This run uses the ASAP7 PDK with modified .lib files. The gates' delay, capacitance and power values were changed, so the results differ from those of the original ASAP7. The other PDK files (.lef, .gds, wire RC) are unchanged.

===== src/rtl/uart_pkg.sv =====
// uart_pkg: shared types and constants for the configurable UART receiver.
//   uart_rx_state_e - receiver FSM states
//   parity_e        - decoded parity mode
//   OVS / SAMPLE_*  - oversampling ratio and the three majority-vote sample ticks
//   decode_parity   - maps the 2-bit parity config onto parity_e (3 behaves as none)
package uart_pkg;

    typedef enum logic [2:0] {
        StIdle,
        StStart,
        StData,
        StParity,
        StStop1,
        StStop2,
        StBrkWait
    } uart_rx_state_e;

    typedef enum logic [1:0] {
        PAR_NONE,
        PAR_EVEN,
        PAR_ODD
    } parity_e;

    localparam int unsigned OVS        = 16;
    localparam int unsigned SAMPLE_LO  = 7;
    localparam int unsigned SAMPLE_MID = 8;
    localparam int unsigned SAMPLE_HI  = 9;

    function automatic parity_e decode_parity(input logic [1:0] cfg);
        case (cfg)
            2'd1:    return PAR_EVEN;
            2'd2:    return PAR_ODD;
            default: return PAR_NONE;
        endcase
    endfunction

endpackage


===== src/rtl/uart_baud_tick.sv =====
// uart_baud_tick: oversample tick generator.
//   clk_i     - clock
//   rst_ni    - synchronous active-low reset
//   div_i     - clocks per tick minus one
//   restart_i - force the counter to 0 so the next tick lands on the following clock
//   tick_o    - one-clock tick whenever the down-counter is at 0
module uart_baud_tick #(
    parameter int unsigned DIV_WIDTH = 16
) (
    input  logic                 clk_i,
    input  logic                 rst_ni,
    input  logic [DIV_WIDTH-1:0] div_i,
    input  logic                 restart_i,
    output logic                 tick_o
);

    logic [DIV_WIDTH-1:0] cnt_q, cnt_d;

    assign tick_o = (cnt_q == '0);

    always_comb begin
        if (restart_i) begin
            cnt_d = '0;
        end else if (tick_o) begin
            cnt_d = div_i;
        end else begin
            cnt_d = cnt_q - DIV_WIDTH'(1);
        end
    end

    always_ff @(posedge clk_i) begin
        if (!rst_ni) begin
            cnt_q <= '0;
        end else begin
            cnt_q <= cnt_d;
        end
    end

endmodule


===== src/rtl/uart_rx_cfg.sv =====
// uart_rx_cfg: runtime-configurable UART receiver, 16x oversampling with 3-sample majority vote.
//   S_AXI_ACLK / S_AXI_ARESETN - clock, synchronous active-low reset
//   UART_RX                    - asynchronous serial input, idle high
//   CFG_BAUD_DIV               - clocks per oversample tick minus one
//   CFG_DATA_BITS / CFG_PARITY / CFG_STOP2 - frame format, latched at start detection
//   M_DATA / M_PERR / M_FERR / M_BREAK / M_VALID / M_READY - received beat, valid/ready
//   OVERRUN                    - one-clock pulse when a completed frame is dropped
//   BUSY                       - receiver FSM not idle
module uart_rx_cfg
    import uart_pkg::*;
#(
    parameter int unsigned DATA_WIDTH  = 8,
    parameter int unsigned DIV_WIDTH   = 16,
    parameter int unsigned SYNC_STAGES = 2
) (
    input  logic                  S_AXI_ACLK,
    input  logic                  S_AXI_ARESETN,
    input  logic                  UART_RX,
    input  logic [DIV_WIDTH-1:0]  CFG_BAUD_DIV,
    input  logic [3:0]            CFG_DATA_BITS,
    input  logic [1:0]            CFG_PARITY,
    input  logic                  CFG_STOP2,
    output logic [DATA_WIDTH-1:0] M_DATA,
    output logic                  M_PERR,
    output logic                  M_FERR,
    output logic                  M_BREAK,
    output logic                  M_VALID,
    input  logic                  M_READY,
    output logic                  OVERRUN,
    output logic                  BUSY
);

    localparam logic [3:0] TickLast  = 4'(OVS - 1);
    localparam logic [3:0] SampleLo  = 4'(SAMPLE_LO);
    localparam logic [3:0] SampleMid = 4'(SAMPLE_MID);
    localparam logic [3:0] SampleHi  = 4'(SAMPLE_HI);
    localparam logic [3:0] MaxBits   = 4'(DATA_WIDTH);

    logic [SYNC_STAGES-1:0] sync_q, sync_d;
    logic                   rx_s, rx_prev_q, rx_fall;
    logic                   tick, restart;

    uart_rx_state_e         state_q, state_d;
    logic [3:0]             tick_idx_q, tick_idx_d;
    logic [3:0]             bit_idx_q, bit_idx_d;
    logic [DATA_WIDTH-1:0]  data_q, data_d;
    logic [1:0]             vote_q, vote_d;
    logic                   start_q, start_d;
    logic                   par_bit_q, par_bit_d;
    logic [3:0]             nbits_q, nbits_d;
    parity_e                par_mode_q, par_mode_d;
    logic                   stop2_en_q, stop2_en_d;

    logic [DATA_WIDTH-1:0]  m_data_q, m_data_d;
    logic                   m_perr_q, m_perr_d, m_ferr_q, m_ferr_d, m_break_q, m_break_d;
    logic                   m_valid_q, m_valid_d, overrun_q, overrun_d;

    logic                   maj, at_hi, at_last;
    logic                   complete, cmp_ferr, cmp_brk, cmp_perr;

    assign sync_d  = {sync_q[SYNC_STAGES-2:0], UART_RX};
    assign rx_s    = sync_q[SYNC_STAGES-1];
    assign rx_fall = rx_prev_q & ~rx_s;
    assign restart = (state_q == StIdle) && rx_fall;

    uart_baud_tick #(
        .DIV_WIDTH (DIV_WIDTH)
    ) u_baud_tick (
        .clk_i     (S_AXI_ACLK),
        .rst_ni    (S_AXI_ARESETN),
        .div_i     (CFG_BAUD_DIV),
        .restart_i (restart),
        .tick_o    (tick)
    );

    // Third vote taken live at SAMPLE_HI, so the bit value is known on that tick.
    assign maj      = (vote_q[0] & vote_q[1]) | (rx_s & (vote_q[0] | vote_q[1]));
    assign at_hi    = tick && (tick_idx_q == SampleHi);
    assign at_last  = tick && (tick_idx_q == TickLast);
    assign cmp_perr = (par_mode_q != PAR_NONE) &&
                      ((^data_q ^ par_bit_q) != (par_mode_q == PAR_ODD));

    always_comb begin
        state_d    = state_q;
        tick_idx_d = tick_idx_q;
        bit_idx_d  = bit_idx_q;
        data_d     = data_q;
        vote_d     = vote_q;
        start_d    = start_q;
        par_bit_d  = par_bit_q;
        nbits_d    = nbits_q;
        par_mode_d = par_mode_q;
        stop2_en_d = stop2_en_q;
        complete   = 1'b0;
        cmp_ferr   = 1'b0;
        cmp_brk    = 1'b0;

        if (tick && state_q != StIdle && state_q != StBrkWait) begin
            tick_idx_d = tick_idx_q + 4'd1;
            if (tick_idx_q == SampleLo)  vote_d[0] = rx_s;
            if (tick_idx_q == SampleMid) vote_d[1] = rx_s;
        end

        unique case (state_q)
            StIdle: begin
                if (rx_fall) begin
                    state_d    = StStart;
                    tick_idx_d = '0;
                    bit_idx_d  = '0;
                    data_d     = '0;
                    par_bit_d  = 1'b0;
                    nbits_d    = (CFG_DATA_BITS >= 4'd5 && CFG_DATA_BITS <= MaxBits) ?
                                 CFG_DATA_BITS : MaxBits;
                    par_mode_d = decode_parity(CFG_PARITY);
                    stop2_en_d = CFG_STOP2;
                end
            end
            StStart: begin
                if (at_hi) begin
                    start_d = maj;
                end else if (at_last) begin
                    state_d = start_q ? StIdle : StData;
                end
            end
            StData: begin
                if (at_hi) begin
                    for (int i = 0; i < int'(DATA_WIDTH); i++) begin
                        if (bit_idx_q == 4'(i)) data_d[i] = maj;
                    end
                end else if (at_last) begin
                    if (bit_idx_q == nbits_q - 4'd1) begin
                        state_d = (par_mode_q != PAR_NONE) ? StParity : StStop1;
                    end else begin
                        bit_idx_d = bit_idx_q + 4'd1;
                    end
                end
            end
            StParity: begin
                if (at_hi) begin
                    par_bit_d = maj;
                end else if (at_last) begin
                    state_d = StStop1;
                end
            end
            StStop1: begin
                // Completing mid-stop lets the next start edge be caught back to back.
                if (at_hi) begin
                    if (!(stop2_en_q && maj)) begin
                        complete = 1'b1;
                        cmp_ferr = !maj;
                        cmp_brk  = !maj && (data_q == '0) && !par_bit_q;
                    end
                end else if (at_last) begin
                    state_d = StStop2;
                end
            end
            StStop2: begin
                if (at_hi) begin
                    complete = 1'b1;
                    cmp_ferr = !maj;
                end
            end
            StBrkWait: begin
                // Count consecutive high ticks; any low sample restarts the count.
                if (tick) begin
                    if (!rx_s) begin
                        tick_idx_d = '0;
                    end else if (tick_idx_q == TickLast) begin
                        state_d    = StIdle;
                        tick_idx_d = '0;
                    end else begin
                        tick_idx_d = tick_idx_q + 4'd1;
                    end
                end
            end
            default: state_d = StIdle;
        endcase

        if (complete) begin
            state_d    = cmp_brk ? StBrkWait : StIdle;
            tick_idx_d = '0;
        end
    end

    always_comb begin
        m_data_d  = m_data_q;
        m_perr_d  = m_perr_q;
        m_ferr_d  = m_ferr_q;
        m_break_d = m_break_q;
        m_valid_d = m_valid_q;
        overrun_d = 1'b0;
        if (complete) begin
            if (!m_valid_q || M_READY) begin
                m_data_d  = data_q;
                m_perr_d  = cmp_perr;
                m_ferr_d  = cmp_ferr;
                m_break_d = cmp_brk;
                m_valid_d = 1'b1;
            end else begin
                overrun_d = 1'b1;
            end
        end else if (m_valid_q && M_READY) begin
            m_valid_d = 1'b0;
        end
    end

    always_ff @(posedge S_AXI_ACLK) begin
        if (!S_AXI_ARESETN) begin
            sync_q     <= '1;
            rx_prev_q  <= 1'b1;
            state_q    <= StIdle;
            tick_idx_q <= '0;
            bit_idx_q  <= '0;
            data_q     <= '0;
            vote_q     <= '0;
            start_q    <= 1'b0;
            par_bit_q  <= 1'b0;
            nbits_q    <= MaxBits;
            par_mode_q <= PAR_NONE;
            stop2_en_q <= 1'b0;
            m_data_q   <= '0;
            m_perr_q   <= 1'b0;
            m_ferr_q   <= 1'b0;
            m_break_q  <= 1'b0;
            m_valid_q  <= 1'b0;
            overrun_q  <= 1'b0;
        end else begin
            sync_q     <= sync_d;
            rx_prev_q  <= rx_s;
            state_q    <= state_d;
            tick_idx_q <= tick_idx_d;
            bit_idx_q  <= bit_idx_d;
            data_q     <= data_d;
            vote_q     <= vote_d;
            start_q    <= start_d;
            par_bit_q  <= par_bit_d;
            nbits_q    <= nbits_d;
            par_mode_q <= par_mode_d;
            stop2_en_q <= stop2_en_d;
            m_data_q   <= m_data_d;
            m_perr_q   <= m_perr_d;
            m_ferr_q   <= m_ferr_d;
            m_break_q  <= m_break_d;
            m_valid_q  <= m_valid_d;
            overrun_q  <= overrun_d;
        end
    end

    assign M_DATA  = m_data_q;
    assign M_PERR  = m_perr_q;
    assign M_FERR  = m_ferr_q;
    assign M_BREAK = m_break_q;
    assign M_VALID = m_valid_q;
    assign OVERRUN = overrun_q;
    assign BUSY    = (state_q != StIdle);

endmodule


===== config.mk =====
export PLATFORM = asap7
export DESIGN_NAME = uart_rx_cfg
export DESIGN_NICKNAME = d
export VERILOG_FILES = /design/src/rtl/uart_pkg.sv /design/src/rtl/uart_baud_tick.sv /design/src/rtl/uart_rx_cfg.sv
export SDC_FILE = /design/constraint.sdc
export NUM_CORES = 1
export LEC_CHECK = 0
export BUFFER_PORTS_ARGS = -buffer_cell BUFx3_ASAP7_75t_R
export CORE_MARGIN = 2.5
export CORE_UTILIZATION = 65
export CORNER = TC
export CTS_BUF_LIST = BUFx8_ASAP7_75t_R
export DETAILED_ROUTE_END_ITERATION = 6
export HOLD_SLACK_MARGIN = 2.0
export PLACE_DENSITY = 0.88
export SKIP_LAST_GASP = 1
export SLEW_MARGIN = 25
export SYNTH_ARGS = -nofsm -noshare
export SYNTH_HDL_FRONTEND = slang
export SYNTH_SLANG_ARGS = --single-unit
export TC_NLDM_LIB_FILES = /design/modified/asap7sc7p5t_AO_RVT_TT_nldm_211120.lib /design/modified/asap7sc7p5t_INVBUF_RVT_TT_nldm_220122.lib /design/modified/asap7sc7p5t_OA_RVT_TT_nldm_211120.lib /design/modified/asap7sc7p5t_SIMPLE_RVT_TT_nldm_211120.lib /design/modified/asap7sc7p5t_SEQ_RVT_TT_nldm_220123.lib

===== constraint.sdc =====
# times in ps, capacitances in fF
create_clock -name S_AXI_ACLK -period 845 [get_ports S_AXI_ACLK]
set_input_delay 0 -clock S_AXI_ACLK [delete_from_list [all_inputs] [get_ports S_AXI_ACLK]]
set_output_delay 0 -clock S_AXI_ACLK [all_outputs]
set_load 2 [all_outputs]

===== asap7_excerpts/config.mk =====
# Some lines of asap7/config.mk
# The design's config.mk overrides what is set with ?=.
export DONT_USE_CELLS          = *x1p*_ASAP7* *xp*_ASAP7*
export DONT_USE_CELLS          += SDF* ICG*
export IO_PLACER_H             ?= M4
export IO_PLACER_V             ?= M5
export PLACE_DENSITY ?= 0.60
export MIN_ROUTING_LAYER       ?= M2
export MIN_CLK_ROUTING_LAYER   ?= M4
export MAX_ROUTING_LAYER       ?= M7

===== asap7_excerpts/tech.lef =====
# Some lines of asap7/lef/asap7_tech_1x_201209.lef
LAYER M1
  TYPE ROUTING ;
  DIRECTION VERTICAL ;
  PITCH 0.036 ;
  WIDTH 0.018 ;
END M1
LAYER M2
  TYPE ROUTING ;
  DIRECTION HORIZONTAL ;
  WIDTH 0.018 ;
  PITCH 0.045 0.036 ;
END M2
LAYER M3
  TYPE ROUTING ;
  DIRECTION VERTICAL ;
  PITCH 0.036 ;
  WIDTH 0.018 ;
END M3
LAYER M4
  TYPE ROUTING ;
  DIRECTION HORIZONTAL ;
  PITCH 0.048 ;
  WIDTH 0.024 ;
END M4
LAYER M5
  TYPE ROUTING ;
  DIRECTION VERTICAL ;
  PITCH 0.048 ;
  WIDTH 0.024 ;
END M5
LAYER M6
  TYPE ROUTING ;
  DIRECTION HORIZONTAL ;
  PITCH 0.064 ;
  WIDTH 0.032 ;
END M6
LAYER M7
  TYPE ROUTING ;
  DIRECTION VERTICAL ;
  PITCH 0.064 ;
  WIDTH 0.032 ;
  TYPE ROUTING ;
  DIRECTION VERTICAL ;
END M7
# Some lines of asap7/lef/asap7sc7p5t_28_R_1x_220121a.lef
SITE asap7sc7p5t
  CLASS CORE ;
  SIZE 0.054 BY 0.270 ;
END asap7sc7p5t

===== asap7_excerpts/setRC.tcl =====
# Some lines of asap7/setRC.tcl
# Resistance in kohm and capacitance in fF, per um of wire. Final timing uses extracted values instead.
set_layer_rc -layer M2 -resistance 4.62311E-02 -capacitance 1.84542E-01
set_layer_rc -layer M3 -resistance 3.63251E-02 -capacitance 1.53955E-01
set_layer_rc -layer M4 -resistance 2.03083E-02 -capacitance 1.89434E-01
set_layer_rc -layer M5 -resistance 1.93005E-02 -capacitance 1.71593E-01
set_layer_rc -layer M6 -resistance 1.18619E-02 -capacitance 1.76146E-01
set_layer_rc -layer M7 -resistance 1.25311E-02 -capacitance 1.47030E-01
set_wire_rc -signal -resistance 3.23151E-02 -capacitance 1.73323E-01
set_wire_rc -clock -resistance 5.13971E-02 -capacitance 1.44549E-01

===== asap7_excerpts/modified/cells.lib =====
/* modified .lib (not the original values) */
/* Excerpt of the modified library that the flow read. It holds, for a selection of cell families,
   the type with the most total area after synthesis of the first run. It also covers part of the
   worst setup path after layout of the first run. Delay tables are given for some arcs of that
   path, cut to the rows and columns near its slews and loads. Further tables are examples, with
   their first few index points only. All files have the units and conditions of the first.
   Everything else is left out. */
/* /design/modified/asap7sc7p5t_AO_RVT_TT_nldm_211120.lib (modified) */
library (asap7sc7p5t_AO_RVT_TT_nldm_211120) {
  delay_model : table_lookup;
  capacitive_load_unit (1,ff);
  leakage_power_unit : "1pW";
  time_unit : "1ps";
  voltage_unit : "1V";
  input_threshold_pct_fall : 50;
  input_threshold_pct_rise : 50;
  nom_voltage : 0.7;
  output_threshold_pct_fall : 50;
  output_threshold_pct_rise : 50;
  slew_lower_threshold_pct_fall : 10;
  slew_lower_threshold_pct_rise : 10;
  slew_upper_threshold_pct_fall : 90;
  slew_upper_threshold_pct_rise : 90;
  lu_table_template (delay_template_7x7_x1) {
    variable_1 : input_net_transition;
    variable_2 : total_output_net_capacitance;
  }
  cell (AO21x1_ASAP7_75t_R) {
    area : 0.08748;
    leakage_power () {
      value : 247.519;
    }
    pin (Y) {
      direction : output;
      function : "(A1 * A2) + (B)";
      max_capacitance : 46.08;
      timing () {
        related_pin : "A1";
        timing_sense : positive_unate;
        timing_type : combinational;
        cell_rise (delay_template_7x7_x1) {
          index_1 ("40, 80");
          index_2 ("5.76, 11.52");
          values ( \
            "68.6593, 103.943", \
            "75.937, 111.517" \
          );
        }
      }
    }
    pin (A1) {
      direction : input;
      capacitance : 0.606067;
    }
    pin (A2) {
      direction : input;
      capacitance : 0.621322;
    }
    pin (B) {
      direction : input;
      capacitance : 0.622103;
    }
  }
}
/* /design/modified/asap7sc7p5t_INVBUF_RVT_TT_nldm_220122.lib (modified) */
library (asap7sc7p5t_INVBUF_RVT_TT_nldm_211120) {
  lu_table_template (delay_template_7x7_x1) {
    variable_1 : input_net_transition;
    variable_2 : total_output_net_capacitance;
  }
  cell (BUFx2_ASAP7_75t_R) {
    area : 0.0729;
    leakage_power () {
      value : 223.739;
    }
    pin (Y) {
      direction : output;
      function : "A";
      max_capacitance : 92.16;
      timing () {
        related_pin : "A";
        timing_sense : positive_unate;
        timing_type : combinational;
        cell_rise (delay_template_7x7_x1) {
          index_1 ("5, 10, 20");
          index_2 ("1.44, 2.88");
          values ( \
            "18.3388, 21.9293", \
            "20.2639, 23.7789", \
            "23.7622, 27.3011" \
          );
        }
      }
    }
    pin (A) {
      direction : input;
      capacitance : 0.582364;
    }
  }
  cell (INVx1_ASAP7_75t_R) {
    area : 0.04374;
    leakage_power () {
      value : 105.387;
    }
    pin (Y) {
      direction : output;
      function : "!A";
      max_capacitance : 46.08;
      timing () {
        related_pin : "A";
        timing_sense : negative_unate;
        timing_type : combinational;
        cell_rise (delay_template_7x7_x1) {
          index_1 ("5, 10, 20");
          index_2 ("0.72, 1.44");
          values ( \
            "6.28551, 8.95554", \
            "7.91642, 10.5705", \
            "10.5498, 13.8944" \
          );
        }
      }
    }
    pin (A) {
      direction : input;
      capacitance : 0.812106;
    }
  }
}
/* /design/modified/asap7sc7p5t_OA_RVT_TT_nldm_211120.lib (modified) */
library (asap7sc7p5t_OA_RVT_TT_nldm_211120) {
  lu_table_template (delay_template_7x7_x1) {
    variable_1 : input_net_transition;
    variable_2 : total_output_net_capacitance;
  }
  power_lut_template (power_template_7x7_x1) {
    variable_1 : input_transition_time;
    variable_2 : total_output_net_capacitance;
  }
  cell (OA211x2_ASAP7_75t_R) {
    area : 0.11664;
    leakage_power () {
      value : 201.226;
    }
    pin (Y) {
      direction : output;
      function : "(A1 * B * C) + (A2 * B * C)";
      max_capacitance : 92.16;
      timing () {
        related_pin : "A2";
        timing_sense : positive_unate;
        timing_type : combinational;
        cell_rise (delay_template_7x7_x1) {
          index_1 ("20, 40");
          index_2 ("1.44, 2.88");
          values ( \
            "47.0852, 53.6304", \
            "55.9049, 62.3623" \
          );
        }
      }
      internal_power () {
        related_pin : "C";
        when : "(!A1 * A2 * B)";
        rise_power (power_template_7x7_x1) {
          index_1 ("5, 10");
          index_2 ("1.44, 2.88, 5.76");
          values ( \
            "0.162381, 0.167715, 0.17453", \
            "0.160681, 0.166135, 0.173417" \
          );
        }
      }
    }
    pin (A1) {
      direction : input;
      capacitance : 0.497854;
    }
    pin (A2) {
      direction : input;
      capacitance : 0.527246;
    }
    pin (B) {
      direction : input;
      capacitance : 0.401688;
    }
    pin (C) {
      direction : input;
      capacitance : 0.412543;
    }
  }
}
/* /design/modified/asap7sc7p5t_SIMPLE_RVT_TT_nldm_211120.lib (modified) */
library (asap7sc7p5t_SIMPLE_RVT_TT_nldm_211120) {
  lu_table_template (delay_template_7x7_x1) {
    variable_1 : input_net_transition;
    variable_2 : total_output_net_capacitance;
  }
  power_lut_template (power_template_7x7_x1) {
    variable_1 : input_transition_time;
    variable_2 : total_output_net_capacitance;
  }
  cell (AND3x1_ASAP7_75t_R) {
    area : 0.08748;
    leakage_power () {
      value : 149.125;
    }
    pin (Y) {
      direction : output;
      function : "(A * B * C)";
      max_capacitance : 46.08;
      timing () {
        related_pin : "A";
        timing_sense : positive_unate;
        timing_type : combinational;
        cell_rise (delay_template_7x7_x1) {
          index_1 ("20, 40, 80");
          index_2 ("1.44, 2.88, 5.76");
          values ( \
            "46.762, 56.8999, 75.4522", \
            "54.5878, 64.8542, 83.4394", \
            "64.9446, 75.2952, 94.2502" \
          );
        }
      }
    }
    pin (A) {
      direction : input;
      capacitance : 0.684116;
    }
    pin (B) {
      direction : input;
      capacitance : 0.641497;
    }
    pin (C) {
      direction : input;
      capacitance : 0.640656;
    }
  }
  cell (AND3x4_ASAP7_75t_R) {
    area : 0.20412;
    pin (Y) {
      direction : output;
      function : "(A * B * C)";
      max_capacitance : 184.32;
      timing () {
        related_pin : "B";
        timing_sense : positive_unate;
        timing_type : combinational;
        cell_rise (delay_template_7x7_x1) {
          index_1 ("10, 20, 40, 80");
          index_2 ("5.76, 11.52");
          values ( \
            "51.4714, 62.4873", \
            "55.4015, 66.4196", \
            "62.3576, 73.533", \
            "73.1245, 84.4368" \
          );
        }
      }
    }
    pin (A) {
      direction : input;
      capacitance : 1.1541;
    }
    pin (B) {
      direction : input;
      capacitance : 1.1053;
    }
    pin (C) {
      direction : input;
      capacitance : 1.14236;
    }
  }
  cell (MAJx3_ASAP7_75t_R) {
    area : 0.1458;
    leakage_power () {
      value : 344.443;
    }
    pin (Y) {
      direction : output;
      function : "(A * B) + (A * C) + (B * C)";
      max_capacitance : 92.16;
      timing () {
        related_pin : "A";
        timing_sense : positive_unate;
        timing_type : combinational;
        cell_rise (delay_template_7x7_x1) {
          index_1 ("5, 10");
          index_2 ("1.44, 2.88");
          values ( \
            "29.667, 33.4599", \
            "31.4844, 35.2731" \
          );
        }
      }
    }
    pin (A) {
      direction : input;
      capacitance : 0.549257;
    }
    pin (B) {
      direction : input;
      capacitance : 1.03851;
    }
    pin (C) {
      direction : input;
      capacitance : 0.881849;
    }
  }
  cell (NAND2x1_ASAP7_75t_R) {
    area : 0.08748;
    leakage_power () {
      value : 135.029;
    }
    pin (Y) {
      direction : output;
      function : "(!A) + (!B)";
      max_capacitance : 46.08;
      timing () {
        related_pin : "A";
        timing_sense : negative_unate;
        timing_type : combinational;
        cell_rise (delay_template_7x7_x1) {
          index_1 ("5, 10");
          index_2 ("0.72, 1.44, 2.88");
          values ( \
            "8.71676, 11.2067, 16.0632", \
            "10.1577, 12.7294, 17.5696" \
          );
        }
      }
      internal_power () {
        related_pin : "B";
        rise_power (power_template_7x7_x1) {
          index_1 ("5, 10");
          index_2 ("0.72, 1.44, 2.88");
          values ( \
            "0.157055, 0.163302, 0.168363", \
            "0.150876, 0.155771, 0.161433" \
          );
        }
      }
    }
    pin (A) {
      direction : input;
      capacitance : 0.881263;
    }
    pin (B) {
      direction : input;
      capacitance : 0.881395;
    }
  }
  cell (NOR2x1_ASAP7_75t_R) {
    area : 0.08748;
    leakage_power () {
      value : 133.762;
    }
    pin (Y) {
      direction : output;
      function : "(!A * !B)";
      max_capacitance : 46.08;
      timing () {
        related_pin : "A";
        timing_sense : negative_unate;
        timing_type : combinational;
        cell_rise (delay_template_7x7_x1) {
          index_1 ("5, 10, 20");
          index_2 ("0.72, 1.44");
          values ( \
            "14.434, 18.7974", \
            "16.7724, 21.1703", \
            "20.4852, 25.3788" \
          );
        }
      }
    }
    pin (A) {
      direction : input;
      capacitance : 0.86117;
    }
    pin (B) {
      direction : input;
      capacitance : 0.874775;
    }
  }
  cell (OR3x1_ASAP7_75t_R) {
    area : 0.08748;
    leakage_power () {
      value : 158.058;
    }
    pin (Y) {
      direction : output;
      function : "(A) + (B) + (C)";
      max_capacitance : 46.08;
      timing () {
        related_pin : "A";
        timing_sense : positive_unate;
        timing_type : combinational;
        cell_rise (delay_template_7x7_x1) {
          index_1 ("5, 10, 20");
          index_2 ("0.72, 1.44, 2.88");
          values ( \
            "15.8326, 19.4743, 26.395", \
            "17.8267, 21.4615, 28.3932", \
            "21.2479, 24.8916, 31.8308" \
          );
        }
      }
    }
    pin (A) {
      direction : input;
      capacitance : 0.780792;
    }
    pin (B) {
      direction : input;
      capacitance : 0.730042;
    }
    pin (C) {
      direction : input;
      capacitance : 0.730419;
    }
  }
  cell (XNOR2x2_ASAP7_75t_R) {
    area : 0.16038;
    leakage_power () {
      value : 421.036;
    }
    pin (Y) {
      direction : output;
      function : "(A * B) + (!A * !B)";
      max_capacitance : 92.16;
      timing () {
        related_pin : "A";
        timing_sense : positive_unate;
        timing_type : combinational;
        when : "B";
        cell_rise (delay_template_7x7_x1) {
          index_1 ("5, 10, 20");
          index_2 ("1.44, 2.88, 5.76");
          values ( \
            "28.377, 33.166, 41.3903", \
            "29.8732, 34.6616, 42.8875", \
            "32.7864, 37.559, 45.7543" \
          );
        }
      }
    }
    pin (A) {
      direction : input;
      capacitance : 1.13801;
    }
    pin (B) {
      direction : input;
      capacitance : 1.10021;
    }
  }
}
/* /design/modified/asap7sc7p5t_SEQ_RVT_TT_nldm_220123.lib (modified) */
library (asap7sc7p5t_SEQ_RVT_TT_nldm_220123) {
  lu_table_template (delay_template_7x7) {
    variable_1 : input_net_transition;
    variable_2 : total_output_net_capacitance;
  }
  power_lut_template (passive_power_template_7x1) {
    variable_1 : input_transition_time;
  }
  cell (DFFHQNx1_ASAP7_75t_R) {
    area : 0.2916;
    leakage_power () {
      value : 565.153;
    }
    pin (QN) {
      direction : output;
      function : "IQN";
      max_capacitance : 46.08;
      timing () {
        related_pin : "CLK";
        timing_sense : non_unate;
        timing_type : rising_edge;
        cell_rise (delay_template_7x7) {
          index_1 ("5, 10, 20");
          index_2 ("1.44, 2.88, 5.76");
          values ( \
            "43.4771, 50.1437, 61.3221", \
            "44.9313, 51.5994, 62.7762", \
            "47.6695, 54.3367, 65.5145" \
          );
        }
      }
    }
    pin (CLK) {
      direction : input;
      capacitance : 0.602915;
      internal_power () {
        when : "(!D * !QN)";
        fall_power (passive_power_template_7x1) {
          index_1 ("5, 10, 20");
          values ( \
            "0.470546, 0.467732, 0.462895" \
          );
        }
      }
    }
    pin (D) {
      direction : input;
      capacitance : 0.709704;
    }
    ff (IQN,IQNN) {
      clocked_on : "CLK";
      next_state : "!D";
    }
  }
}

# results with the modified .lib
## Word level (Yosys, flattened, before mapping)

Index checks and enable logic that the tools add are counted.

- Register bits: 62
- Word-level logic and storage cells: 199
- Bits of input ports: 27

- Multiplexer cells: 61
- Reduce and logical (&&, ||, !) cells: 45
- Bitwise operators: 8
- $add $sub $neg: 4
- Magnitude comparators: 2
- Eq/ne operators: 52

Operators by type and width:

| cell | number |
|---|---|
| $mux 3 | 16 |
| $ne 3x3->1 const B | 14 |
| $mux 4 | 10 |
| $reduce_and 4->1 | 8 |
| $ne 2x2->1 const B | 15 |
| $mux 1 | 23 |
| $pmux 3 s7 | 1 |
| $eq 4x3->1 const B | 5 |
| $logic_not 16->1 | 1 |
| $mux 16 | 1 |
| $mux 8 | 2 |
| $pmux 4 s2 | 2 |
| $pmux 8 s2 | 1 |
| $sub 16x1->16 const B | 1 |
| $reduce_and 14->1 | 1 |
| $reduce_and 2->1 | 7 |
| $eq 4x4->1 const B | 3 |
| $logic_and 1x1->1 | 11 |
| $eq 3x3->1 const B | 3 |
| $add 4x1->4 const B | 2 |
| $eq 4x2->1 const B | 2 |
| $logic_not 8->1 | 1 |
| $reduce_bool 2->1 | 4 |
| $reduce_xor 8->1 | 1 |
| other kinds (26) | 37 |

## Depth between registers and ports, before layout

Gate-level depths: netlist of the first run.

- Word-level depth: 11
- Depth in mapped cells: 9
- Gate-level depth less buffers: 7

## By module

A second synthesis of the first run with hierarchy kept.

- Cells, all modules: 397
- Area total of the unflattened synthesis: 52.328 µm²

By module, submodules not included:

| module | cells an instance | area an instance (µm²) | instances |
|---|---|---|---|
| uart_rx_cfg | 318 | 40.124 | 1 |
| uart_baud_tick | 79 | 12.203 | 1 |

## Worst setup path before layout of the first run

No wires, ideal clock.

- Path kind: flip-flop to flip-flop
- From: register u_baud_tick.cnt_q[0]
- To: register state_q[0]
- Stages on the path, launching flop included: 8
- Slack: 388.5 ps
- Required time: 827.6 ps
- Data arrival time: 439.2 ps
- Path buffers: 0
- Period minus slack after synthesis: 456.5 ps
- Cell sequence: DFFHQNx1 AND5x2 AND3x4 AND5x2 AO21x1 OA211x2 AND4x1 AO21x2

- Word-level cells in the longest chain between the ends: 6
- Elaborated cells on any way between the ends: 22
- Those cells by class: eq/ne: 14; mux: 4; reduce/logical: 4

RTL lines:

| item | RTL line | text |
|---|---|---|
| from (decl) | uart_baud_tick.sv:17 | `logic [DIV_WIDTH-1:0] cnt_q, cnt_d;` |
| from (signal assigned) | uart_baud_tick.sv:35 | `cnt_q <= cnt_d;` |
| $logic_not 16->1 * | uart_baud_tick.sv:19 | `assign tick_o = (cnt_q == '0);` |
| $logic_and 1x1->1 | uart_rx_cfg.sv:78 | `assign at_hi = tick && (tick_idx_q == SampleHi);` |
| $mux 1, on equally long branches | uart_rx_cfg.sv:158, uart_rx_cfg.sv:147 |  |
| $pmux 1 s2 | uart_rx_cfg.sv:104 | `unique case (state_q)` |
| $ne 3x3->1 (no line) / $ne 2x2->1 (equally long branches) | -- |  |
| $reduce_and 14->1 (no line) | -- |  |
| to (signal assigned) | uart_rx_cfg.sv:211 | `state_q <= StIdle;` |
| to (signal assigned) | uart_rx_cfg.sv:230 | `state_q <= state_d;` |
| to (decl) | uart_rx_cfg.sv:43 | `uart_rx_state_e state_q, state_d;` |

Every way passes the cells marked *; elsewhere a longest branch is shown, timed or not.
A chain may end at the register's enable or synchronous reset.

## Final worst setup path of the first run

- From: register u_baud_tick.cnt_q[0]
- To: register data_q[6]

- Word-level cells in the longest chain between the ends: 4

RTL lines:

| item | RTL line | text |
|---|---|---|
| $logic_not 16->1 | uart_baud_tick.sv:19 |  |
| $logic_and 1x1->1 | uart_rx_cfg.sv:78 |  |
| $ne 2x2->1 (no line) | -- |  |
| $reduce_and 4->1 (no line) | -- |  |
| to (signal assigned) | uart_rx_cfg.sv:233 | `data_q <= data_d;` |
| to (decl) | uart_rx_cfg.sv:46 | `logic [DATA_WIDTH-1:0] data_q, data_d;` |

No other way between the ends.

## The excerpt's cells in the synthesized netlist of the first run

Instances and area:

| cell type | number | area of all instances (µm²) |
|---|---|---|
| DFFHQNx1 | 62 | 18.079 |
| OA211x2 | 32 | 3.732 |
| NAND2x1 | 32 | 2.799 |
| XNOR2x2 | 16 | 2.566 |
| AND3x1 | 26 | 2.274 |
| INVx1 | 47 | 2.056 |
| AO21x1 | 16 | 1.400 |
| BUFx2 | 15 | 1.094 |
| OR3x1 | 12 | 1.050 |
| NOR2x1 | 11 | 0.962 |
| AND3x4 | 1 | 0.204 |
| MAJx3 | 1 | 0.146 |
| other types (26) | 117 | 13.764 |
| all cells | 388 | 50.126 |

## Slew, load and delay along the final worst setup path of the first run

With extracted wires. A load is pins plus wire; the timer also models wire resistance, so a delay can differ from the table's value at that load.

- Path kind: flip-flop to flip-flop
- Launch clock arrival: 57.8 ps

Arcs:

| cell type | arc | transitions | input wire delay (ps) | input slew (ps) | load (fF) | arc delay (ps) |
|---|---|---|---|---|---|---|
| DFFHQNx1 | CLK->QN | rise->rise | 0.0 | 16.4 | 5.02 | 61.5 |
| AND5x2 | E->Y | rise->rise | 0.3 | 47.7 | 3.04 | 79.0 |
| AND3x4 | B->Y | rise->rise | 0.3 | 37.0 | 11.10 | 70.9 |
| AND3x1 | A->Y | rise->rise | 1.4 | 53.4 | 2.87 | 68.2 |
| AO21x1 | A1->Y | rise->rise | 0.2 | 50.4 | 10.17 | 96.9 |
| AND5x1 | E->Y | rise->rise | 1.1 | 151.5 | 0.72 | 84.5 |
| OA211x2 | A2->Y | rise->rise | 0.1 | 28.2 | 0.84 | 48.0 |

- Data arrival time: 570.2 ps
- Required time: 890.5 ps
- Slack: 320.3 ps

# results with the modified .lib
==> flow_metrics.tcl, run 1 <==
set metrics [dict create \
    async_flop_share_pct 0 \
    finalSetupViolations 0 \
    placed_cell_area_um2 53.5 \
    clkTransAtPathRegs_ps 17 \
    synth_top_area_share_pct 36.1 \
    route.vias.total 3633 \
    p_per_area_nw_per_um2 5490 \
    total_power_mw 0.316 \
    grt_max_degree 39 \
    hold_viol 0 \
    start_kind "flip-flop" \
    ys_seq_area_share_pct 36.1 \
    htree_levels 3 \
    hpwl_um 697 \
    drc 0 \
    drtPass1Iterations 4 \
    multi_input_area_um2 27.8 \
    yosys-top-cells-area "DFFHQNx1 (36%), OA211x2 (7.4%), NAND2x1 (5.6%)" \
    fill_cells 339 \
    final_nets 468 \
    first_global_vias 3330 \
    syn-cell-area_um2 50.1 \
    wl_um 944 \
    crit_fanout 12 \
    cap_violations 0 \
    die_y_um 13.8 \
    post_cts.repair.setup_buffers 0 \
    start_util_pct 68.9 \
    cts_max_path_buffers 2 \
    status "completed" \
    seqCellArea_um2 18.1 \
    crit_required_ps 890 \
    end_kind "flip-flop" \
    drive_gt1_share_pct 41.0 \
    holdPathStages 4 \
    worstHoldPathType "in -> reg" \
    slew_viol_final 0 \
    drtAntennaViolNets 0 \
    layout.cells.non_filler 508 \
    ys.flop_type "DFFHQNx1" \
    worst_pin_slew_ps 210 \
    syn_nets 415 \
    row_count 31 \
    gp_congestion 0.558 \
    relSlewSlack_pct 34.4 \
    overflow 0 \
    synth.distinct_cells 38 \
    yosysWarnings 1 \
    grt.total_usage_pct 6.08 \
    synthCells 388 \
    grt_pass1_wl_um 1550 \
    cts.sinks 62 \
    p_leak_nw 101 \
    rsz0062_at_grt "false" \
    cts_made_buffers 9 \
    drt_iter0_drc 97 \
    cts_resized 0 \
    area_growth_syn_to_layout_pct 14.8 \
    crit_arrival_ps 570 \
    cts_root_buffer "BUFx8" \
    diodes 0 \
    ios 41 \
    vdd_drop_max_uv 1890 \
    die-area_um2 190 \
    core_um2 72.8 \
    dp.cells 470 \
    yosys.area.top_type "DFFHQNx1" \
    fin_area_um2 57.5 \
    synth.avg_cell_area_um2 0.129 \
    tritoncts "done" \
    skew_ps 3.81 \
    finalCritPeriodShare_pct 62.1 \
    drt-wirelength-per-cell_um 1.86 \
    vias_per_cell 7.15 \
    tns_ps 0 \
    io_buffers 40 \
    worstRegToRegCells 6 \
    max_freq_mhz 1910 \
    dieWidth_um 13.8 \
    clock_latency_ps 59 \
    min_period_ps 525 \
    synth-seq-cells 62 \
    worstSetupPathType "reg -> reg" \
]
-- metal layers --
layer  vias to the layer above  part of all wire [%]  GRT usage, %  wire length, µm
M1                        1471                     -             -                -
M2                        1922                    38          12.7              356
M3                         214                    49          11.9              458
M4                          26                    11          3.00              105
M5                           0                   2.5          1.88               24
M6                           0                     0             0                0
M7                           -                     0             0                0
-- layout make-up --
| class | count | area share [%] |
|---|---|---|
| multi-input cells | 257 | 48.4 |
| flip-flops and latches | 62 | 31.4 |
| well taps | 62 | 3.14 |
| clock inverters | 3 | 0.355 |
| repair buffers | 64 | 9.17 |
| inverters | 47 | 3.57 |
| clock buffers | 13 | 3.95 |
-- critical path: stages (launching register included) --
cell and delay [ps]:
DFFHQNx1 62, AND5x2 79, AND3x4 71, AND3x1 68, AO21x1 97, AND5x1 85
OA211x2 48
-- cells in the final DEF, fill, tap and decap left out, types with 14 or more instances in the layout --
cell      count
AND2x2       14
AND3x1       26
AO21x1       16
BUFx2        22
BUFx3        42
DFFHQNx1     62
INVx1        48
NAND2x1      32
OA211x2      32
OA21x2       17
XNOR2x2      16
-- where the power goes --
part           total (mW)  switching, mW  internal (mW)
Clock              0.0927         0.0384         0.0543
Sequential          0.103         0.0160         0.0874
Combinational       0.120         0.0596         0.0600
Total               0.316          0.114          0.202
-- synth_stat cells, types with 3 or more instances --
master,count
OA21x2,17
AND4x1,11
XNOR2x2,16
AOI21x1,6
OAI21x1,9
OR3x1,12
OR2x2,7
AND5x1,12
BUFx6f,3
NAND2x1,32
DFFHQNx1,62
OA211x2,32
AND2x2,14
NAND3x1,3
INVx1,47
BUFx8,3
XOR2x2,5
AOI22x1,3
NOR2x1,11
BUFx2,15
AO32x1,6
AO21x1,16
AND3x1,26
-- flip-flops by register name, summed over array words and instances (netlist names), 2 cells and up --
| register | count |
|---|---|
| M_DATA | 8 |
| tick_idx_q | 4 |
| data_q | 8 |
| bit_idx_q | 4 |
| nbits_q | 4 |
| par_mode_q | 2 |
| state_q | 3 |
| vote_q | 2 |
| sync_q | 2 |
| u_baud_tick.cnt_q | 16 |
-- final timing paths --
kind                                                 startpoint                         end  slack, ps
worst max-delay path            u_baud_tick.cnt_q[0]$_SDFF_PP0_      data_q[6]$_SDFFE_PN0P_        320
worst min-delay path                              CFG_PARITY[0]  par_mode_q[1]$_SDFFE_PN0P_          6
worst max register to register  u_baud_tick.cnt_q[0]$_SDFF_PP0_      data_q[6]$_SDFFE_PN0P_        320
worst min register to register             sync_q[0]$_SDFF_PN1_        sync_q[1]$_SDFF_PN1_         36
-- kinds of logic after synthesis --
kind of cell / synth area share (%)
flops: 36.1
xor+xnor: 6.72
buf+inv: 8.38
simple gates: 27.7
compound gates: 20.8
fa+ha+maj: 0.291
-- per-stage QoR --
| stage | worst slack (ps) | utilization [%] | hold slack (ps) |
|---|---|---|---|
| 2_1_floorplan | 388 | - | 15.9 |
| 3_3_place_gp | 314 | 73.2 | 33.0 |
| 3_5_place_dp | 323 | 73.5 | 32.7 |
| 4_1_cts | 324 | 79.1 | 3.09 |
| 5_1_grt | 307 | 79.1 | 5.37 |
| 6_report | 320 | 79.1 | 5.78 |
-- timing repair --
item	4_1_cts	5_1_grt
endpoints found under the setup margin	0	0
hold endpoints to repair	18	0
hold buffers	22	0
Note: power is estimated with default switching activity, not from simulation.
==> run 2: changes to the inputs <==
- CORE_UTILIZATION: 65 -> 55
- PLACE_DENSITY: 0.88 -> 0.8
- clock period: 845 -> 455 ps (I/O delays scaled with it)
# results with the modified .lib
==> flow_metrics.tcl, run 2 (synthesis results as in run 1) <==
set metrics [dict create \
    dieWidth_um 14.5 \
    drive_gt1_share_pct 44.4 \
    crit_fanout 10 \
    area_growth_syn_to_layout_pct 19.7 \
    io_buffers 40 \
    worst_pin_slew_ps 180 \
    r2r_slack_ps 12 \
    fill_cells 446 \
    grt_pass1_wl_um 1610 \
    worstSetupPathType "reg -> reg" \
    vias_per_cell 6.94 \
    first_global_vias 3478 \
    p_per_area_nw_per_um2 9940 \
    diodes 0 \
    cts_made_buffers 9 \
    hpwl_um 747 \
    max_stage_delay_ps 76 \
    hold_viol 0 \
    cts_resized 0 \
    crit_path_cell_trace "AND5x2 -> AND3x4 -> BUFx6f -> AND2x4 -> AND3x1 -> AND5x1 -> NAND2x1 -> OA211x2" \
    clock_latency_ps 59 \
    skew_ps 3.84 \
    cts_root_buffer "BUFx8" \
    tns_ps 0 \
    drc 0 \
    relSlewSlack_pct 43.7 \
    cts_max_path_buffers 2 \
    route.vias.total 3768 \
    crit_family "simple AND/OR/NAND/NOR gates" \
    finalSetupViolations 0 \
    die_y_um 14.5 \
    fin_ws_ps 11.5 \
    holdWs_ps 4.03 \
    grt_max_degree 39 \
    p_leak_nw 108 \
    wl_um 996 \
    grt.total_usage_pct 5.76 \
    die-area_um2 212 \
    clkTransAtPathRegs_ps 17 \
    tritoncts "done" \
    total_power_mw 0.596 \
    min_period_ps 443 \
    crit_arrival_ps 494 \
    overflow 0 \
    post_cts.repair.setup_buffers 0 \
    crit_required_ps 506 \
    final_common_cell "BUFx3" \
    row_count 34 \
    status "completed" \
    final_nets 497 \
    slew_viol_final 0 \
    start_kind "flip-flop" \
    drtPass1Iterations 4 \
    start_util_pct 57.5 \
    drtAntennaViolNets 0 \
    layout_common_cells "BUFx3 (69), DFFHQNx1 (62), INVx1 (49)" \
    top_register "u_baud_tick.cnt_q" \
    rsz0062_at_grt "false" \
    max_freq_mhz 2250 \
    largest_reg_flops 16 \
    drt_iter0_drc 86 \
    gp_congestion 0.550 \
    drt-wirelength-per-cell_um 1.83 \
    cap_violations 0 \
    cts.sinks 62 \
    worstHoldPathType "in -> reg" \
    core_um2 87.2 \
    end_kind "flip-flop" \
    ios 41 \
    htree_levels 3 \
    path_buf_inv 1 \
    finalCritPeriodShare_pct 97.5 \
    vdd_drop_max_uv 3320 \
    cp_slowest_cell "AND5x1" \
    place_ws_ps 12.8 \
]
[run 2: cell types whose count changed in the layout (fill, tap and decap cells not counted), sizes merged]
| cell | before | now |
|---|---|---|
| BUF | 77 | 103 |
| INV | 50 | 53 |
[run 2: worst paths after layout]
kind | from | endpoint | cells past startpoint
setup / recovery | u_baud_tick.cnt_q[4]$_SDFF_PP0_ | vote_q[1]$_SDFFE_PN0P_ | 8
hold / removal | CFG_PARITY[0] | par_mode_q[1]$_SDFFE_PN0P_ | 4
hold reg to reg | sync_q[0]$_SDFF_PN1_ | sync_q[1]$_SDFF_PN1_ | 1
setup reg to reg | u_baud_tick.cnt_q[4]$_SDFF_PP0_ | vote_q[1]$_SDFFE_PN0P_ | 8
[run 2: metrics by stage]
| stage | util [%] | instances | area, µm² |
|---|---|---|---|
| finish | 68.8 | 543 | 60.0 |
| global route | 68.8 | 543 | 60.0 |
| CTS | 68.8 | 543 | 60.0 |
| global placement | 64.5 | 505 | 56.3 |
| detailed placement | 64.5 | 505 | 56.3 |
| floorplan | - | 388 | 50.1 |
[run 2: area by class of cell]
class	count	area (µm²)	share of cell area, %
inverter	47	2.06	3.43
clock inverter	6	0.350	0.583
clock buffer	10	1.75	2.92
multi-input combinational	257	27.8	46.4
sequential	62	18.1	30.1
timing repair buffer	93	7.93	13.2
tap	68	1.98	3.30
[run 2: tightest hold or removal path, stage by stage]
cell    delay, ps
BUFx3          14
OR3x1          17
OA21x2         27
NOR2x1         14
[run 2: repair_timing]
action | 4_1_cts | 5_1_grt
endpoints found under the hold margin | 18 | 0
endpoints found under the setup margin | 0 | 1
hold buffers | 22 | 0
[run 2: per-layer routing]
layer | vias to the layer above | routed length (µm) | global-route usage [%]
M7 | - | 0 | 0
M2 | 1987 | 365 | 11.6
M6 | 0 | 0 | 0
M5 | 0 | 40 | 2.03
M4 | 33 | 93 | 2.42
M3 | 219 | 497 | 11.9
M1 | 1529 | - | -
[run 2: power by group]
part	internal, mW	switching, mW	total (mW)
logic	0.136	0.126	0.263
registers	0.162	0.0192	0.181
clock network	0.0794	0.0727	0.152
==> run 3: changes to the inputs <==
- CORE_MARGIN: 2.5 -> 1.5
- CORE_UTILIZATION: 55 -> 61
- PLACE_DENSITY: 0.8 -> 0.84
- clock period: 455 -> 500 ps (I/O delays scaled with it)
# results with the modified .lib
==> flow_metrics.tcl, run 3 (synthesis results as in run 1) <==
set metrics [dict create \
    status "completed" \
    tritoncts "done" \
    vdd_drop_max_uv 2660 \
    drt-wirelength-per-cell_um 1.67 \
    hold_viol 0 \
    max_freq_mhz 2110 \
    start_kind "flip-flop" \
    htree_levels 3 \
    min_period_ps 474 \
    ios 41 \
    post_cts.repair.setup_buffers 0 \
    relSlewSlack_pct 61.7 \
    end_kind "flip-flop" \
    layout_common_cells "DFFHQNx1 (62), BUFx3 (48), INVx1 (47)" \
    fin_util_pct 72.0 \
    worstHoldPathType "in -> reg" \
    vias_per_cell 6.93 \
    core_um2 80.4 \
    p_per_area_nw_per_um2 9040 \
    dieWidth_um 12.1 \
    cts_root_buffer "BUFx8" \
    placed_cell_area_um2 54.1 \
    fill_cells 429 \
    multi_input_area_um2 27.8 \
    clkTransAtPathRegs_ps 19 \
    wl_um 863 \
    worst_pin_slew_ps 123 \
    crit_arrival_ps 521 \
    rsz0062_at_grt "false" \
    grt.total_usage_pct 7.27 \
    final_common_cell "DFFHQNx1" \
    total_power_mw 0.523 \
    diodes 0 \
    crit_fanout 12 \
    cts_made_buffers 9 \
    first_global_vias 3325 \
    crit_required_ps 547 \
    start_util_pct 62.4 \
    overflow 0 \
    finalCritPeriodShare_pct 94.8 \
    grt_max_degree 39 \
    p_leak_nw 102 \
    route.vias.total 3591 \
    cts.sinks 62 \
    cts_max_path_buffers 2 \
    gp_congestion 0.552 \
    clock_latency_ps 59 \
    holdWs_ps 2.81 \
    die_y_um 12.1 \
    area_growth_syn_to_layout_pct 15.5 \
    slew_viol_final 0 \
    seqCellArea_um2 18.1 \
    hpwl_um 639 \
    drtAntennaViolNets 0 \
    fin_area_um2 57.9 \
    final_nets 474 \
    cap_violations 0 \
    drt_iter0_drc 59 \
    worstSetupPathType "reg -> reg" \
    grt_pass1_wl_um 1430 \
    io_buffers 40 \
    drive_gt1_share_pct 42.0 \
    top_register "u_baud_tick.cnt_q" \
    row_count 33 \
    die-area_um2 146 \
    tns_ps 0 \
    skew_ps 3.46 \
    largest_reg_flops 16 \
    drc 0 \
    finalSetupViolations 0 \
    drtPass1Iterations 4 \
]
run 3: layer usage:
layer  global-route usage (%)  wire length (µm)
M3                       15.3               436
M4                       2.38                75
M7                          0                 0
M5                       2.39                21
M2                       15.2               330
M6                          0                 0
run 3: worst max-delay path: stages (launching register included):
cell      delay, ps
DFFHQNx1         56
AND5x2           76
AND3x4           72
AND3x1           67
AO21x1           38
BUFx3            34
AND5x1           70
OA211x2          48
run 3: final timing paths:
path                                    from                endpoint  slack [ps]  cells after the start
min                            S_AXI_ARESETN    sync_q[1]$_SDFF_PN1_           3                      3
max          u_baud_tick.cnt_q[3]$_SDFF_PP0_  data_q[4]$_SDFFE_PN0P_          26                      7
max reg2reg  u_baud_tick.cnt_q[3]$_SDFF_PP0_  data_q[4]$_SDFFE_PN0P_          26                      7
min reg2reg             sync_q[0]$_SDFF_PN1_    sync_q[1]$_SDFF_PN1_          38                      1
run 3: through the flow:
step                      instances  setup slack, ps
after floorplan                 388             43.5
after global placement          480             28.7
after detailed placement        480             25.5
after CTS                       518             26.7
after global routing            518             16.7
final                           518             25.8
run 3: layout make-up:
type	count	area share (%)
clock inverter	7	1.03
inverter	47	3.55
sequential	62	31.2
timing repair buffer	70	10.0
clock buffer	9	2.72
tap	66	3.32
multi-input combinational	257	48.1
run 3: where the power goes:
group	total, mW	switching, mW	internal (mW)
sequential	0.173	0.0259	0.147
combinational	0.207	0.102	0.105
clock	0.143	0.0748	0.0684
total	0.523	0.202	0.321
run 3: what timing repair did:
action	4_1_cts	5_1_grt
gates resized for setup	0	0
hold buffers	22	0
endpoints found under the hold margin	19	0
